$ cat src/rtl/prime_scanner_pkg.sv
// Shared types and constants for the prime range scanner.
// The detector and the scanner both work on 4-bit values (0..15).
package prime_scanner_pkg;

    localparam int PRIME_W       = 4;
    localparam int PRIME_MAX_CNT = 6;
    localparam int PRIME_CNT_W   = 3;
    localparam int PRIME_SPAN    = 1 << PRIME_W;

    typedef enum logic [1:0] {
        IDLE = 2'd0,
        SCAN = 2'd1,
        DONE = 2'd2
    } state_t;

    // A request is scannable only when the range is non-empty.
    function automatic logic range_valid(input logic [PRIME_W-1:0] lo,
                                         input logic [PRIME_W-1:0] hi);
        return (lo <= hi);
    endfunction

endpackage

$ cat src/rtl/prime_scanner_if.sv
// Request/result bundle between a scan requester and prime_scanner.
// The debug state field lets checkers observe the FSM directly.
interface prime_scanner_if;
    import prime_scanner_pkg::*;

    // start is a request qualified only while the scanner is IDLE (busy=0, done=0);
    // results (count, bitmap, err) are valid in the done cycle and held until the next accepted start.
    logic                   start;
    logic [PRIME_W-1:0]     lo;
    logic [PRIME_W-1:0]     hi;
    logic                   busy;
    logic                   done;
    logic                   err;
    logic [PRIME_W-1:0]     cur;
    logic [PRIME_CNT_W-1:0] count;
    logic [PRIME_SPAN-1:0]  bitmap;
    state_t                 state;

    modport master (
        output start,
        output lo,
        output hi,
        input  busy,
        input  done,
        input  err,
        input  cur,
        input  count,
        input  bitmap,
        input  state
    );

    modport slave (
        input  start,
        input  lo,
        input  hi,
        output busy,
        output done,
        output err,
        output cur,
        output count,
        output bitmap,
        output state
    );

endinterface

$ cat src/rtl/prime_scanner_prime.sv
// Existing combinational 4-bit prime detector: out=1 for 2, 3, 5, 7, 11, 13.
// Inputs are the value bits MSB-first (a is bit 3, d is bit 0).
module prime (
    input  logic a,
    input  logic b,
    input  logic c,
    input  logic d,
    output logic out
);

    assign out = (~a & ~b &  c)
               | (~a &  b &  d)
               | ( b & ~c &  d)
               | (~b &  c &  d);

endmodule

$ cat src/rtl/prime_scanner.sv
// Walks cur from lo to hi one value per cycle, recording which values are prime.
// Produces a one-cycle done pulse with count/bitmap/err held until the next request.
module prime_scanner
    import prime_scanner_pkg::*;
(
    input  logic            clk,
    input  logic            rst_n,
    prime_scanner_if.slave  bus
);

    localparam logic [1:0] ST_IDLE = IDLE;
    localparam logic [1:0] ST_SCAN = SCAN;
    localparam logic [1:0] ST_DONE = DONE;

    logic [1:0]             state_q;
    logic [PRIME_W-1:0]     cur_q;
    logic [PRIME_W-1:0]     hi_q;
    logic [PRIME_CNT_W-1:0] count_q;
    logic [PRIME_SPAN-1:0]  bitmap_q;
    logic                   err_q;
    logic                   is_prime;
    logic                   at_last;

    prime u_prime (
        .a   (cur_q[3]),
        .b   (cur_q[2]),
        .c   (cur_q[1]),
        .d   (cur_q[0]),
        .out (is_prime)
    );

    // hi is latched at acceptance so the end test ignores later input changes.
    assign at_last = (cur_q == hi_q);

    always_ff @(posedge clk or negedge rst_n) begin
        if (!rst_n) begin
            state_q  <= ST_IDLE;
            cur_q    <= '0;
            hi_q     <= '0;
            count_q  <= '0;
            bitmap_q <= '0;
            err_q    <= 1'b0;
        end else begin
            case (state_q)
                ST_IDLE: begin
                    if (bus.start) begin
                        count_q  <= '0;
                        bitmap_q <= '0;
                        if (range_valid(bus.lo, bus.hi)) begin
                            state_q <= ST_SCAN;
                            cur_q   <= bus.lo;
                            hi_q    <= bus.hi;
                            err_q   <= 1'b0;
                        end else begin
                            state_q <= ST_DONE;
                            err_q   <= 1'b1;
                        end
                    end
                end
                ST_SCAN: begin
                    if (is_prime) begin
                        bitmap_q[cur_q] <= 1'b1;
                        count_q         <= count_q + 3'd1;
                    end
                    // cur stays at hi on the last value so hi=15 never wraps to 0.
                    if (at_last) begin
                        state_q <= ST_DONE;
                    end else begin
                        cur_q <= cur_q + 4'd1;
                    end
                end
                ST_DONE: begin
                    state_q <= ST_IDLE;
                end
                default: begin
                    state_q <= ST_IDLE;
                end
            endcase
        end
    end

    assign bus.busy   = (state_q == ST_SCAN);
    assign bus.done   = (state_q == ST_DONE);
    assign bus.err    = err_q;
    assign bus.cur    = cur_q;
    assign bus.count  = count_q;
    assign bus.bitmap = bitmap_q;
    assign bus.state  = state_t'(state_q);

endmodule

$ cat src/flat_wrapper.sv
// flat-port wrapper written by rule: the top's interface ports become plain ports
module prime_scanner_flat import prime_scanner_pkg::*;
  (clk, rst_n, bus_start, bus_lo, bus_hi, bus_busy, bus_done, bus_err, bus_cur, bus_count, bus_bitmap, bus_state);
  prime_scanner_if bus_i ();
  input  logic clk;
  input  logic rst_n;
  input wire logic [$bits(bus_i.start)-1:0] bus_start;
  input wire logic [$bits(bus_i.lo)-1:0] bus_lo;
  input wire logic [$bits(bus_i.hi)-1:0] bus_hi;
  output wire logic [$bits(bus_i.busy)-1:0] bus_busy;
  output wire logic [$bits(bus_i.done)-1:0] bus_done;
  output wire logic [$bits(bus_i.err)-1:0] bus_err;
  output wire logic [$bits(bus_i.cur)-1:0] bus_cur;
  output wire logic [$bits(bus_i.count)-1:0] bus_count;
  output wire logic [$bits(bus_i.bitmap)-1:0] bus_bitmap;
  output wire logic [$bits(bus_i.state)-1:0] bus_state;
  assign bus_i.start = bus_start;
  assign bus_i.lo = bus_lo;
  assign bus_i.hi = bus_hi;
  assign bus_busy = bus_i.busy;
  assign bus_done = bus_i.done;
  assign bus_err = bus_i.err;
  assign bus_cur = bus_i.cur;
  assign bus_count = bus_i.count;
  assign bus_bitmap = bus_i.bitmap;
  assign bus_state = bus_i.state;
  prime_scanner u_core (.clk(clk), .rst_n(rst_n), .bus(bus_i));
endmodule
$ cat config.mk
export PLATFORM = asap7
export DESIGN_NAME = prime_scanner_flat
export DESIGN_NICKNAME = d
export VERILOG_FILES = /design/src/rtl/prime_scanner_pkg.sv /design/src/rtl/prime_scanner_if.sv /design/src/rtl/prime_scanner_prime.sv /design/src/rtl/prime_scanner.sv /design/src/flat_wrapper.sv
export SDC_FILE = /design/constraint.sdc
export NUM_CORES = 1
export LEC_CHECK = 0
export BUFFER_PORTS_ARGS = -buffer_cell BUFx4_ASAP7_75t_R
export CAP_MARGIN = 10
export CORE_MARGIN = 1
export CORE_UTILIZATION = 31
export CORNER = BC
export CTS_CLUSTER_SIZE = 28
export DETAILED_ROUTE_END_ITERATION = 7
export GPL_TIMING_DRIVEN = 1
export SLEW_MARGIN = 25
export SYNTH_ARGS = -nofsm -noshare
export SYNTH_HDL_FRONTEND = slang
export SYNTH_HIERARCHICAL = 1
export SYNTH_MINIMUM_KEEP_SIZE = 0
export SYNTH_SLANG_ARGS = --single-unit
$ cat constraint.sdc
# times in ps, capacitances in fF
create_clock -name clk -period 190 [get_ports clk]
set_input_delay 38 -clock clk [delete_from_list [all_inputs] [get_ports clk]]
set_output_delay 38 -clock clk [all_outputs]
set_load 0.5 [all_outputs]
Yosys cells after proc, flatten, opt, wreduce, memory -nomap -nowiden --
Index checks and enable logic that the tools add are counted.
Cells by class: add/subtract/negate cells 2, magnitude comparators 3, eq/ne operators 8, mux-type cells 17, bitwise logic cells 15, reductions and logical operators 8
Operators with widths (count):
- 16-bit two-way mux | 2
- 16-bit one-hot mux with 2 select lines | 1
- 16-bit OR | 1
- 4-bit two-way mux | 3
- 1-bit AND | 8
- 4-bit one-hot mux with 2 select lines | 1
- 2-bit two-way mux | 3
- 3-bit two-way mux | 2
- 2-bit by 1-bit inequality test with 1-bit output (second input constant) | 3
- 3-bit one-hot mux with 2 select lines | 1
- 3-bit AND reduction | 2
- 4-bit by 5-bit less-than comparator with 1-bit output (second input constant) | 1
- 4-bit by 1-bit adder with 4-bit output (second input constant) | 1
- 1-bit demux with 4-bit select | 1
- 4-bit equality test | 1
- 4-bit by 1-bit >= comparator with 1-bit output (second input constant) | 1
- 4-bit less-or-equal comparator | 1
- 2-bit inequality test (second input constant) | 2
- 2-bit one-hot mux with 2 select lines | 1
- 2-bit AND reduction | 2
- 4-bit AND reduction | 1
- 3-bit by 1-bit adder with 3-bit output (second input constant) | 1
- 1-bit NOT | 3
- 1-bit OR | 3
- other kinds (6) | 7
Word-level totals: register bits 30, input port bits 11, output and inout bits 28, logic and storage cells 59

Longest topological paths before layout --
Gate-level depths: netlist of the first run.
word-level depth 8, depth in mapped cells 9, gate-level depth less buffers 8

Modules after synthesis --
The synthesis of the first run kept the hierarchy.
By module, submodules not included:
- prime_scanner | instances 1, cells each 165, area each 23.474 µm², seq. area each 11.372 µm²
- prime | instances 1, cells each 4, area each 0.437 µm², seq. area each 0.000 µm²

Worst setup path after synthesis of the first run --
No wires, ideal clock.
path kind flip-flop to flip-flop, start register u_core.cur_q[0] (netlist: u_core/bus.cur[0]), end register u_core.bitmap_q[14] (netlist: u_core/bus.bitmap[14]), data arrival time 191.4 ps, data required time 174.6 ps, setup slack -16.7 ps, cell stages (with the launch flop) 10, buffers on the path 1, period minus slack after synthesis 206.7 ps, cell sequence DFFASRHQNx1 BUFx2 INVx1 INVx2 AO21x1 AOI221x1 NAND2x2 OR3x1 OR3x1 AOI21x1
Between the ends: elaborated cells between the ends (all ways) 16, classes of those cells order compare (2); eq/ne (1); mux (4); bitwise (7); reduce/logical (2)
RTL lines:
- from (decl) | RTL line prime_scanner.sv:16 | logic [PRIME_W-1:0] cur_q;
- from (signal assigned) | RTL line prime_scanner.sv:51 | cur_q <= bus.lo;
- from (signal assigned) | RTL line prime_scanner.sv:69 | cur_q <= cur_q + 4'd1;
- 1-bit AND | RTL line prime_scanner_prime.sv:12 | | (~a & b & d)
- 1-bit OR | RTL line prime_scanner_prime.sv:12
- 1-bit OR | RTL line prime_scanner_prime.sv:13 | | ( b & ~c & d)
- 1-bit OR * | RTL line prime_scanner_prime.sv:14 | | (~b & c & d);
- via u_core.is_prime | RTL line prime_scanner.sv:21 | logic is_prime;
- 2-bit by 1-bit inequality test with 1-bit output (no line) *
- 3-bit AND reduction (no line) *
- to (signal assigned) | RTL line prime_scanner.sv:41 | bitmap_q <= '0;
- to (signal assigned) | RTL line prime_scanner.sv:48 | bitmap_q <= '0;
- to (signal, indexed assignment) | RTL line prime_scanner.sv:62 | bitmap_q[cur_q] <= 1'b1;
- to (decl) | RTL line prime_scanner.sv:19 | logic [PRIME_SPAN-1:0] bitmap_q;
The timed path passes the listed nets; every way through them passes the cells marked *. The select of a mux whose other input is x is not followed. A chain may end at the register's enable or synchronous reset.

Worst setup path after layout of the first run --
start register u_core.state_q[1] (netlist: u_core/bus.state[1]), end register u_core.hi_q[1]
Between the ends: longest elaborated chain between the ends 2
RTL lines:
- from (decl) | RTL line prime_scanner.sv:15 | logic [1:0] state_q;
- from (signal assigned) | RTL line prime_scanner.sv:37 | state_q <= ST_IDLE;
- from (signal assigned) | RTL line prime_scanner.sv:50 | state_q <= ST_SCAN;
- from (signal assigned) | RTL line prime_scanner.sv:55 | state_q <= ST_DONE;
- 2-bit zero test | RTL line prime_scanner.sv:44 | case (state_q)
- 3-bit AND reduction (no line)
- to (signal assigned) | RTL line prime_scanner.sv:52 | hi_q <= bus.hi;
- to (decl) | RTL line prime_scanner.sv:17 | logic [PRIME_W-1:0] hi_q;
No other way between the ends.

==> results of run 1 <==
==> metal layers <==
metal | vias up | share of wire (%)
M4 | 18 | 8.8
M2 | 946 | 42
M7 | - | 0
M3 | 70 | 46
M1 | 707 | -
M6 | 0 | 0
M5 | 0 | 3.5
==> worst paths after layout <==
| kind | startpoint | endpoint | slack (ps) |
|---|---|---|---|
| max | u_core/bus.state[1]$_DFFE_PN0P_ | u_core/hi_q[1]$_DFFE_PN0P_ | -4 |
| max reg2reg | u_core/bus.state[1]$_DFFE_PN0P_ | u_core/hi_q[1]$_DFFE_PN0P_ | -4 |
| min | rst_n | u_core/bus.bitmap[11]$_DFFE_PN0P_ | 9 |
| min reg2reg | u_core/bus.bitmap[15]$_DFFE_PN0P_ | u_core/bus.bitmap[15]$_DFFE_PN0P_ | 40 |
| min in group clk | bus_hi[3] | u_core/hi_q[3]$_DFFE_PN0P_ | 19 |
| max in group asynchronous | rst_n | u_core/bus.bitmap[0]$_DFFE_PN0P_ | 166 |
==> what timing repair did <==
action	CTS	global route
endpoints found under the setup margin	8	18
hold buffers	0	0
setup buffers	5	4
gates resized for setup	4	4
pin swaps	8	3
==> final cells by class <==
class	count	area, um2
Clock inverter	1	0.0729
Inverter	35	1.69
Clock buffer	7	0.831
Tap cell	64	1.87
Timing Repair Buffer	66	6.63
Fill cell	407	41.4
Multi-Input combinational cell	96	10.4
Sequential cell	30	11.4
Tie cell	30	1.31
==> Yosys cell counts, types with 2 or more instances <==
| master | count | area, um2 |
|---|---|---|
| INVx2 | 2 | 0.117 |
| INVx1 | 31 | 1.36 |
| AOI21x1 | 6 | 0.700 |
| AOI22x1 | 3 | 0.437 |
| AND2x2 | 2 | 0.175 |
| NAND2x2 | 2 | 0.292 |
| OAI21x1 | 3 | 0.350 |
| DFFASRHQNx1 | 30 | 11.4 |
| OR5x1 | 2 | 0.233 |
| AO22x1 | 2 | 0.262 |
| NOR2x1 | 11 | 0.962 |
| BUFx2 | 5 | 0.365 |
| INVx3 | 2 | 0.146 |
| AO32x1 | 2 | 0.233 |
| AO21x1 | 6 | 0.525 |
| OA21x2 | 18 | 1.84 |
| NAND2x1 | 11 | 0.962 |
| OR3x1 | 8 | 0.700 |
| XOR2x2 | 4 | 0.642 |
| AND3x1 | 6 | 0.525 |
| OAI22x1 | 2 | 0.292 |
==> critical path, stage by stage, from the launching register on <==
cell and delay [ps]:
DFFASRHQNx1 50, BUFx3 18, INVx3 5, OR3x1 22, AO21x1 17, AO21x2 26
BUFx6f 18, NAND2x1 8, OA21x2 17
==> where the power goes <==
group / internal, mW / switching (mW) / total (mW)
Sequential: 0.319 / 0.0667 / 0.386
Combinational: 0.495 / 0.400 / 0.896
Clock: 0.109 / 0.0866 / 0.196
Total: 0.923 / 0.554 / 1.48
==> through the flow <==
stage | cell area, um2 | setup WS, ps | power [mW] | util (%)
final | 34.2 | -4.23 | 1.48 | 45.2
after global placement | 32.4 | -1.45 | 1.22 | 42.8
after global routing | 34.2 | -9.67 | 1.53 | 45.2
after CTS | 33.8 | -4.50 | 1.45 | 44.7
after floorplan | 25.2 | -9.57 | 0.925 | -
after detailed placement | 32.4 | -3.66 | 1.23 | 42.8
==> cells by family (layout without fill, tap and decap cells) <==
logic type / after synthesis / count (layout) / share of synthesized area, %
DFF: 30 / 30 / 47.6
other: 1 / 30 / 0.183
AOI/OAI and AO/OA: 45 / 45 / 21.6
xor gates and xnor gates: 5 / 5 / 3.35
buffers and inverters: 42 / 109 / 9.27
and+or+nand+nor: 46 / 46 / 18.0
==> state kept, by name, indices dropped and copies added (netlist names) <==
name and count:
u_core/bus.err 1, u_core/hi_q 4, u_core/bus.cur 4, u_core/bus.bitmap 16
u_core/bus.count 3, u_core/bus.state 2
==> flow_summary.json, run 1 <==
{
  "grt_pass1_wl_um": 738,
  "cts_made_buffers": 5,
  "row_count": 32,
  "power-per-cell-area_nw_per_um2": 43200,
  "critPathKind": "reg2reg",
  "final_cells": 329,
  "timing.final.crit_share_pct": 102,
  "clock-root-buffer": "BUFx2",
  "whs_ps": 8.93,
  "syn_area_um2": 23.9,
  "chipWidth_um": 10.8,
  "synthFlopType": "DFFASRHQNx1",
  "io_buffer_count": 38,
  "grt_usage_pct": 5.10,
  "hold_path.class": "in2async",
  "first_pass_iters": 4,
  "grt_max_degree": 31,
  "drt-total-wl_um": 455,
  "fp.coreArea_um2": 75.6,
  "initial_core_util_pct": 31.6,
  "tightest_slew_ps": 59.1,
  "layout-drive-gt1-share_pct": 42.6,
  "wirelength_m2_um": 189,
  "setup_slack_ps": -4.23,
  "slew_viol_final": 0,
  "critPathMaxFanout": 7,
  "grt.busiest_layer": "M2",
  "startpoint_type": "register",
  "grtUsagem4_pct": 2.60,
  "clk_pin_slew_ps": 22,
  "yosysSeqAreaShare_pct": 47.6,
  "worstSetupEndpointType": "register",
  "nets": 275,
  "cap_violations": 0,
  "detail-route-antenna-nets": 0,
  "drt_iter0_drc": 23,
  "diodes": 0,
  "hold_viol_final": 0,
  "synthToLayoutAreaGrowth_pct": 43.0,
  "m2_usage_pct": 11.3,
  "die_h_um": 10.8,
  "vdd_ir_drop_max_mv": 9.16,
  "viasPerCell": 5.29,
  "reg2reg_depth": 8,
  "vias": 1741,
  "grt_pass1_vias": 1599,
  "clockBufferDepth": 2,
  "outcome": "finished with violations",
  "finalSetupTns_ps": -18.7,
  "final_common_cell": "BUFx4",
  "crit_required_ps": 215,
  "rsz0062_at_grt": "yes",
  "cts_tree": "built",
  "avgSynthCellArea_um2": 0.141,
  "finalClockSkew_ps": 2.80,
  "setup_viol": 8,
  "clkSinkCount": 30,
  "maxSlewHeadroom_pct": 81.5,
  "ys.warnings.count": 34,
  "m4WireLength_um": 40,
  "globalplace.congestion": 0.521,
  "clk_latency_ps": 37,
  "arrival_ps": 219,
  "h-tree-depth": 2,
  "routedWlPerCell_um": 1.38,
  "grtUsagem3_pct": 9.64,
  "ys_seq_elements": 30,
  "dp.final_hpwl_um": 367,
  "placed_cells": 313,
  "mostFrequentLayoutCells": "37 x BUFx4, 30 x DFFASRHQNx1, 30 x TIEHIx1",
  "max_freq_mhz": 5150,
  "overflow": 0,
  "fin_crit_ps": 194,
  "route.m3.wl_um": 208,
  "syn_inst": 169,
  "die-area_um2": 116,
  "p_leak_nw": 18.1,
  "ys_types": 32,
  "pin_count": 39,
  "failed_checks": "negative setup slack",
  "drc": 0,
  "synthArstFlopShare_pct": 100
}
Note: power is estimated with default switching activity, not from simulation.
==> run 2, diff against run 1 <==
==> constraint.sdc (replaced) <==
# times in ps, capacitances in fF
create_clock -name clk -period 160 [get_ports clk]
set_input_delay 32 -clock clk [delete_from_list [all_inputs] [get_ports clk]]
set_output_delay 32 -clock clk [all_outputs]
set_load 0.5 [all_outputs]
==> flow_summary.json, run 2 (synthesized netlist as in run 1, its figures left out) <==
{
  "outcome": "finished with violations",
  "failed_checks": "negative setup slack",
  "dp.final_hpwl_um": 376,
  "drt-total-wl_um": 481,
  "clk_latency_ps": 37,
  "tightest_slew_ps": 56.0,
  "cts_tree": "built",
  "fin_crit_ps": 191,
  "grt_pass1_wl_um": 798,
  "routedWlPerCell_um": 1.37,
  "switchingPower_mw": 0.705,
  "layout-drive-gt1-share_pct": 48.3,
  "clk_pin_slew_ps": 24,
  "chipWidth_um": 10.8,
  "final_common_cell": "BUFx3",
  "slew_viol_final": 0,
  "comb_power_share_pct": 64.5,
  "clockBufferDepth": 2,
  "power-per-cell-area_nw_per_um2": 52600,
  "detail-route-antenna-nets": 0,
  "finalClockSkew_ps": 3.17,
  "placed_cells": 330,
  "globalplace.congestion": 0.525,
  "overflow": 0,
  "max_freq_mhz": 5240,
  "rr_startpoint": "u_core/bus.state[1]$_DFFE_PN0P_",
  "p_leak_nw": 20.5,
  "h-tree-depth": 2,
  "cap_violations": 0,
  "vdd_ir_drop_max_mv": 9.31,
  "finalSetupTns_ps": -739,
  "clock-root-buffer": "BUFx2",
  "timing.final.crit_share_pct": 119,
  "initial_core_util_pct": 31.6,
  "nets": 296,
  "arrival_ps": 216,
  "seqPwrFrac_pct": 23.4,
  "drt_iter0_drc": 18,
  "setup_slack_ps": -31.0,
  "synthToLayoutAreaGrowth_pct": 53.0,
  "critPathMaxFanout": 6,
  "reg2reg_depth": 8,
  "fin_util_pct": 48.4,
  "cp-startpoint": "u_core/bus.state[1]$_DFFE_PN0P_",
  "drc": 0,
  "reg2reg_setup_slack_ps": -31,
  "fp.coreArea_um2": 75.6,
  "setup_viol": 35,
  "vias": 1862,
  "row_count": 32,
  "hold_path.class": "in2async",
  "grt_pass1_vias": 1759,
  "mostFrequentLayoutCells": "40 x BUFx3, 33 x BUFx4, 30 x DFFASRHQNx1, 30 x TIEHIx1, 27 x INVx1",
  "diodes": 0,
  "hold_viol_final": 0,
  "whs_ps": 12.5,
  "maxSlewHeadroom_pct": 82.5,
  "cts_made_buffers": 5,
  "worstSetupEndpointType": "register",
  "pin_count": 39,
  "die_h_um": 10.8,
  "internal-power_mw": 1.22,
  "num-fill-cells": 416,
  "viasPerCell": 5.32,
  "startpoint_type": "register",
  "grt_usage_pct": 5.45,
  "crit_required_ps": 185,
  "largest_register_ffs": 16,
  "netSwitchingFraction_pct": 36.6,
  "clkSinkCount": 30,
  "final_cells": 350,
  "grt_max_degree": 31,
  "die-area_um2": 116,
  "first_pass_iters": 2,
  "critPathKind": "reg2reg",
  "io_buffer_count": 38,
  "clkPwrFrac_pct": 12.1,
  "rsz0062_at_grt": "yes"
}
-- run 2: cell count changes in the layout (fill, tap and decap cells not counted), moves of 2 or more --
cell,previous run,this run
NAND2x1,10,8
INVx2,3,5
BUFx3,23,40
NAND2x2,3,5
BUFx6f,5,11
BUFx4,37,33
-- run 2: layout make-up --
cell class	count	area, um2	area share, %
Clock buffer	7	0.831	2.27
Timing Repair Buffer	87	8.78	24.0
Tap cell	64	1.87	5.10
Multi-Input combinational cell	96	10.7	29.1
Inverter	35	1.69	4.62
Tie cell	30	1.31	3.59
Sequential cell	30	11.4	31.1
Clock inverter	1	0.0729	0.199
-- run 2: metrics by stage --
step	total power [mW]	worst slack [ps]	area, um2
2_1_floorplan	1.10	-39.5	25.2
3_3_place_gp	1.54	-25.1	33.7
3_5_place_dp	1.54	-29.6	33.7
4_1_cts	1.91	-28.2	36.3
5_1_grt	1.99	-34.6	36.6
6_report	1.93	-31.0	36.6
-- run 2: power groups by stage --
stage	Sequential [mW]	Combinational [mW]	Clock [mW]
floorplan	0.464	0.635	0
global placement	0.465	1.08	0
detailed placement	0.465	1.08	0
CTS	0.453	1.23	0.235
global route	0.459	1.29	0.241
finish	0.451	1.24	0.233
-- run 2: worst paths after layout --
check	to
min	u_core/bus.bitmap[9]$_DFFE_PN0P_
max	u_core/hi_q[2]$_DFFE_PN0P_
max reg2reg	u_core/hi_q[2]$_DFFE_PN0P_
min reg2reg	u_core/bus.bitmap[7]$_DFFE_PN0P_
min in group clk	u_core/hi_q[0]$_DFFE_PN0P_
max in group asynchronous	u_core/bus.cur[0]$_DFFE_PN0P_
-- run 2: timing repair --
action | 4_1_cts | 5_1_grt
hold buffers | 0 | 1
setup endpoints to repair | 39 | 38
setup buffers | 13 | 6
pin swaps | 16 | 15
endpoints found under the hold margin | 0 | 2
gates resized for setup | 20 | 10
-- run 2: worst max-delay path: stages, from the launching register on --
cell and delay, ps:
DFFASRHQNx1 46, BUFx3 17, INVx3 5, OR3x1 22
AO21x1 17, AO21x2 26, BUFx6f 19, NAND2x1 8
OA21x2 16
-- run 2: layer usage --
layer	wire (um)	track usage (%)	vias up
M7	0	0	-
M6	0	0	0
M5	13	1.74	0
M4	51	2.75	16
M3	228	10.4	105
M2	188	11.9	993
M1	-	-	748
==> run 3, diff against run 2 <==
--- a/config.mk
+++ b/config.mk
@@ -13,6 +13,7 @@
 export CTS_CLUSTER_SIZE = 28
 export DETAILED_ROUTE_END_ITERATION = 7
 export GPL_TIMING_DRIVEN = 1
+export SETUP_SLACK_MARGIN = 20.0
 export SLEW_MARGIN = 25
 export SYNTH_ARGS = -nofsm -noshare
 export SYNTH_HDL_FRONTEND = slang
==> flow_summary.json, run 3 (synthesized netlist as in run 1, its figures left out) <==
{
  "outcome": "finished with violations",
  "failed_checks": "negative setup slack",
  "drt-total-wl_um": 539,
  "num-fill-cells": 390,
  "setup_slack_ps": -31.3,
  "io_buffer_count": 38,
  "die_h_um": 10.8,
  "reg2reg_depth": 8,
  "clockBufferDepth": 2,
  "crit_buf_inv": 2,
  "layout-drive-gt1-share_pct": 52.8,
  "pin_count": 39,
  "cts_made_buffers": 5,
  "cts_tree": "built",
  "fp.coreArea_um2": 75.6,
  "overflow": 0,
  "critPathMaxFanout": 8,
  "detail-route-antenna-nets": 0,
  "hold_buffers": 0,
  "setup_viol": 37,
  "grt_max_degree": 31,
  "cap_violations": 0,
  "chipWidth_um": 10.8,
  "max_stage_delay_ps": 51,
  "startpoint_type": "register",
  "drt_iter0_drc": 38,
  "vias": 2032,
  "critPathKind": "reg2reg",
  "largest_register_ffs": 16,
  "tightest_slew_ps": 59.3,
  "fin_crit_ps": 191,
  "wirelength_m2_um": 202,
  "row_count": 32,
  "die-area_um2": 116,
  "route.m3.wl_um": 276,
  "grt_pass1_vias": 1895,
  "clk_pin_slew_ps": 21,
  "reg2reg_setup_slack_ps": -31,
  "hold_path.class": "in2async",
  "h-tree-depth": 2,
  "clk_latency_ps": 36,
  "viasPerCell": 5.35,
  "first_pass_iters": 2,
  "cp_top_family": "simple AND/OR/NAND/NOR gates",
  "crit_required_ps": 184,
  "arrival_ps": 215,
  "final_common_cell": "BUFx3",
  "clock-root-buffer": "BUFx2",
  "diodes": 0,
  "rr_startpoint": "u_core/bus.cur[0]$_DFFE_PN0P_",
  "vdd_ir_drop_max_mv": 11.7,
  "synthToLayoutAreaGrowth_pct": 66.1,
  "finalSetupTns_ps": -762,
  "rsz0062_at_grt": "yes",
  "dp.final_hpwl_um": 387,
  "multi_input_area_um2": 10.6,
  "maxSlewHeadroom_pct": 81.5,
  "hold_viol_final": 0,
  "dp_slack_ps": -28.8,
  "grt_usage_pct": 5.86,
  "m4WireLength_um": 46,
  "globalplace.congestion": 0.511,
  "clkSinkCount": 30,
  "timing.critical_path.mode_cell": "OR3x1",
  "r2r_end": "u_core/bus.bitmap[14]$_DFFE_PN0P_",
  "fin_util_pct": 52.5,
  "slew_viol_final": 0,
  "finalClockSkew_ps": 2.52,
  "max_freq_mhz": 5230,
  "whs_ps": 2.72,
  "register_area_um2": 11.4,
  "p_leak_nw": 24.4,
  "timing.final.crit_share_pct": 120,
  "cpMaxStageDelayCell": "DFFASRHQNx1",
  "nets": 326,
  "grt_pass1_wl_um": 852,
  "mostFrequentLayoutCells": "69 x BUFx3, 30 x DFFASRHQNx1, 30 x TIEHIx1",
  "worstSetupEndpointType": "register",
  "power-per-cell-area_nw_per_um2": 53800,
  "initial_core_util_pct": 31.6,
  "drc": 0,
  "crit_chain": "INVx3, INVx2, AO21x1, AOI221x1, NAND2x2, OR3x1, OR3x1, AOI21x1",
  "routedWlPerCell_um": 1.42
}
==> run 3: cell types whose count changed in the layout (fill, tap and decap cells not counted) <==
cell | previous run | this run
BUFx6f | 11 | 16
AO21x1 | 5 | 6
INVx3 | 4 | 3
AO21x2 | 2 | 1
BUFx4f | 2 | 21
BUFx8 | 0 | 3
BUFx4 | 33 | 11
BUFx2 | 6 | 5
BUFx12 | 2 | 0
BUFx3 | 40 | 69
==> run 3: timing repair <==
item,CTS,global route
setup endpoints to repair,53,58
resized for setup,33,18
setup buffers,26,17
pin swaps,21,7
==> run 3: how the worst max path moves through the flow <==
stage,from,slack [ps],cells past startpoint,endpoint
after detailed placement,u_core/bus.cur[0]$_DFFE_PN0P_,-29,8,u_core/bus.bitmap[14]$_DFFE_PN0P_
after global routing,u_core/bus.cur[0]$_DFFE_PN0P_,-38,8,u_core/bus.bitmap[14]$_DFFE_PN0P_
after CTS,u_core/bus.cur[0]$_DFFE_PN0P_,-28,8,u_core/bus.bitmap[14]$_DFFE_PN0P_
final,u_core/bus.cur[0]$_DFFE_PN0P_,-31,8,u_core/bus.bitmap[14]$_DFFE_PN0P_
after floorplan,u_core/bus.cur[1]$_DFFE_PN0P_,-39,7,u_core/bus.count[2]$_DFFE_PN0P_
after global placement,u_core/bus.cur[0]$_DFFE_PN0P_,-27,8,u_core/bus.bitmap[14]$_DFFE_PN0P_
==> run 3: final cells by class <==
class,count,area share (%)
repair buffers,117,30.1
flip-flops and latches,30,28.6
multi-input cells,96,26.8
well taps,64,4.70
inverters,35,4.26
tie cells,30,3.30
clock buffers,8,2.24
==> run 3: metal layers <==
layer  share of wire (%)  track usage (%)
M4                   8.5             2.82
M6                     0                0
M3                    51             12.2
M5                   2.4             1.67
M7                     0                0
M2                    37             11.8
==> run 3: where the power goes <==
part	total (mW)	switching, mW	leakage, nW	internal, mW
registers	0.446	0.0669	3.24	0.379
clock network	0.221	0.0954	0.674	0.126
logic	1.47	0.596	20.5	0.875
total	2.14	0.759	24.4	1.38
==> run 3: worst register-to-register path: cells and delay by family, from the launching register on <==
family,cells,stage delay (ps)
buffers and inverters,2,16
DFF,1,51
AOI/OAI and AO/OA,3,45
and+or+nand+nor,3,68
==> run 3: through the flow <==
| step | power (mW) | cell area [um2] | cells |
|---|---|---|---|
| finish | 2.14 | 39.7 | 380 |
| global placement | 1.52 | 33.6 | 329 |
| detailed placement | 1.53 | 33.6 | 329 |
| CTS | 1.98 | 37.8 | 363 |
| global route | 2.21 | 39.7 | 380 |
| floorplan | 1.10 | 25.2 | 198 |
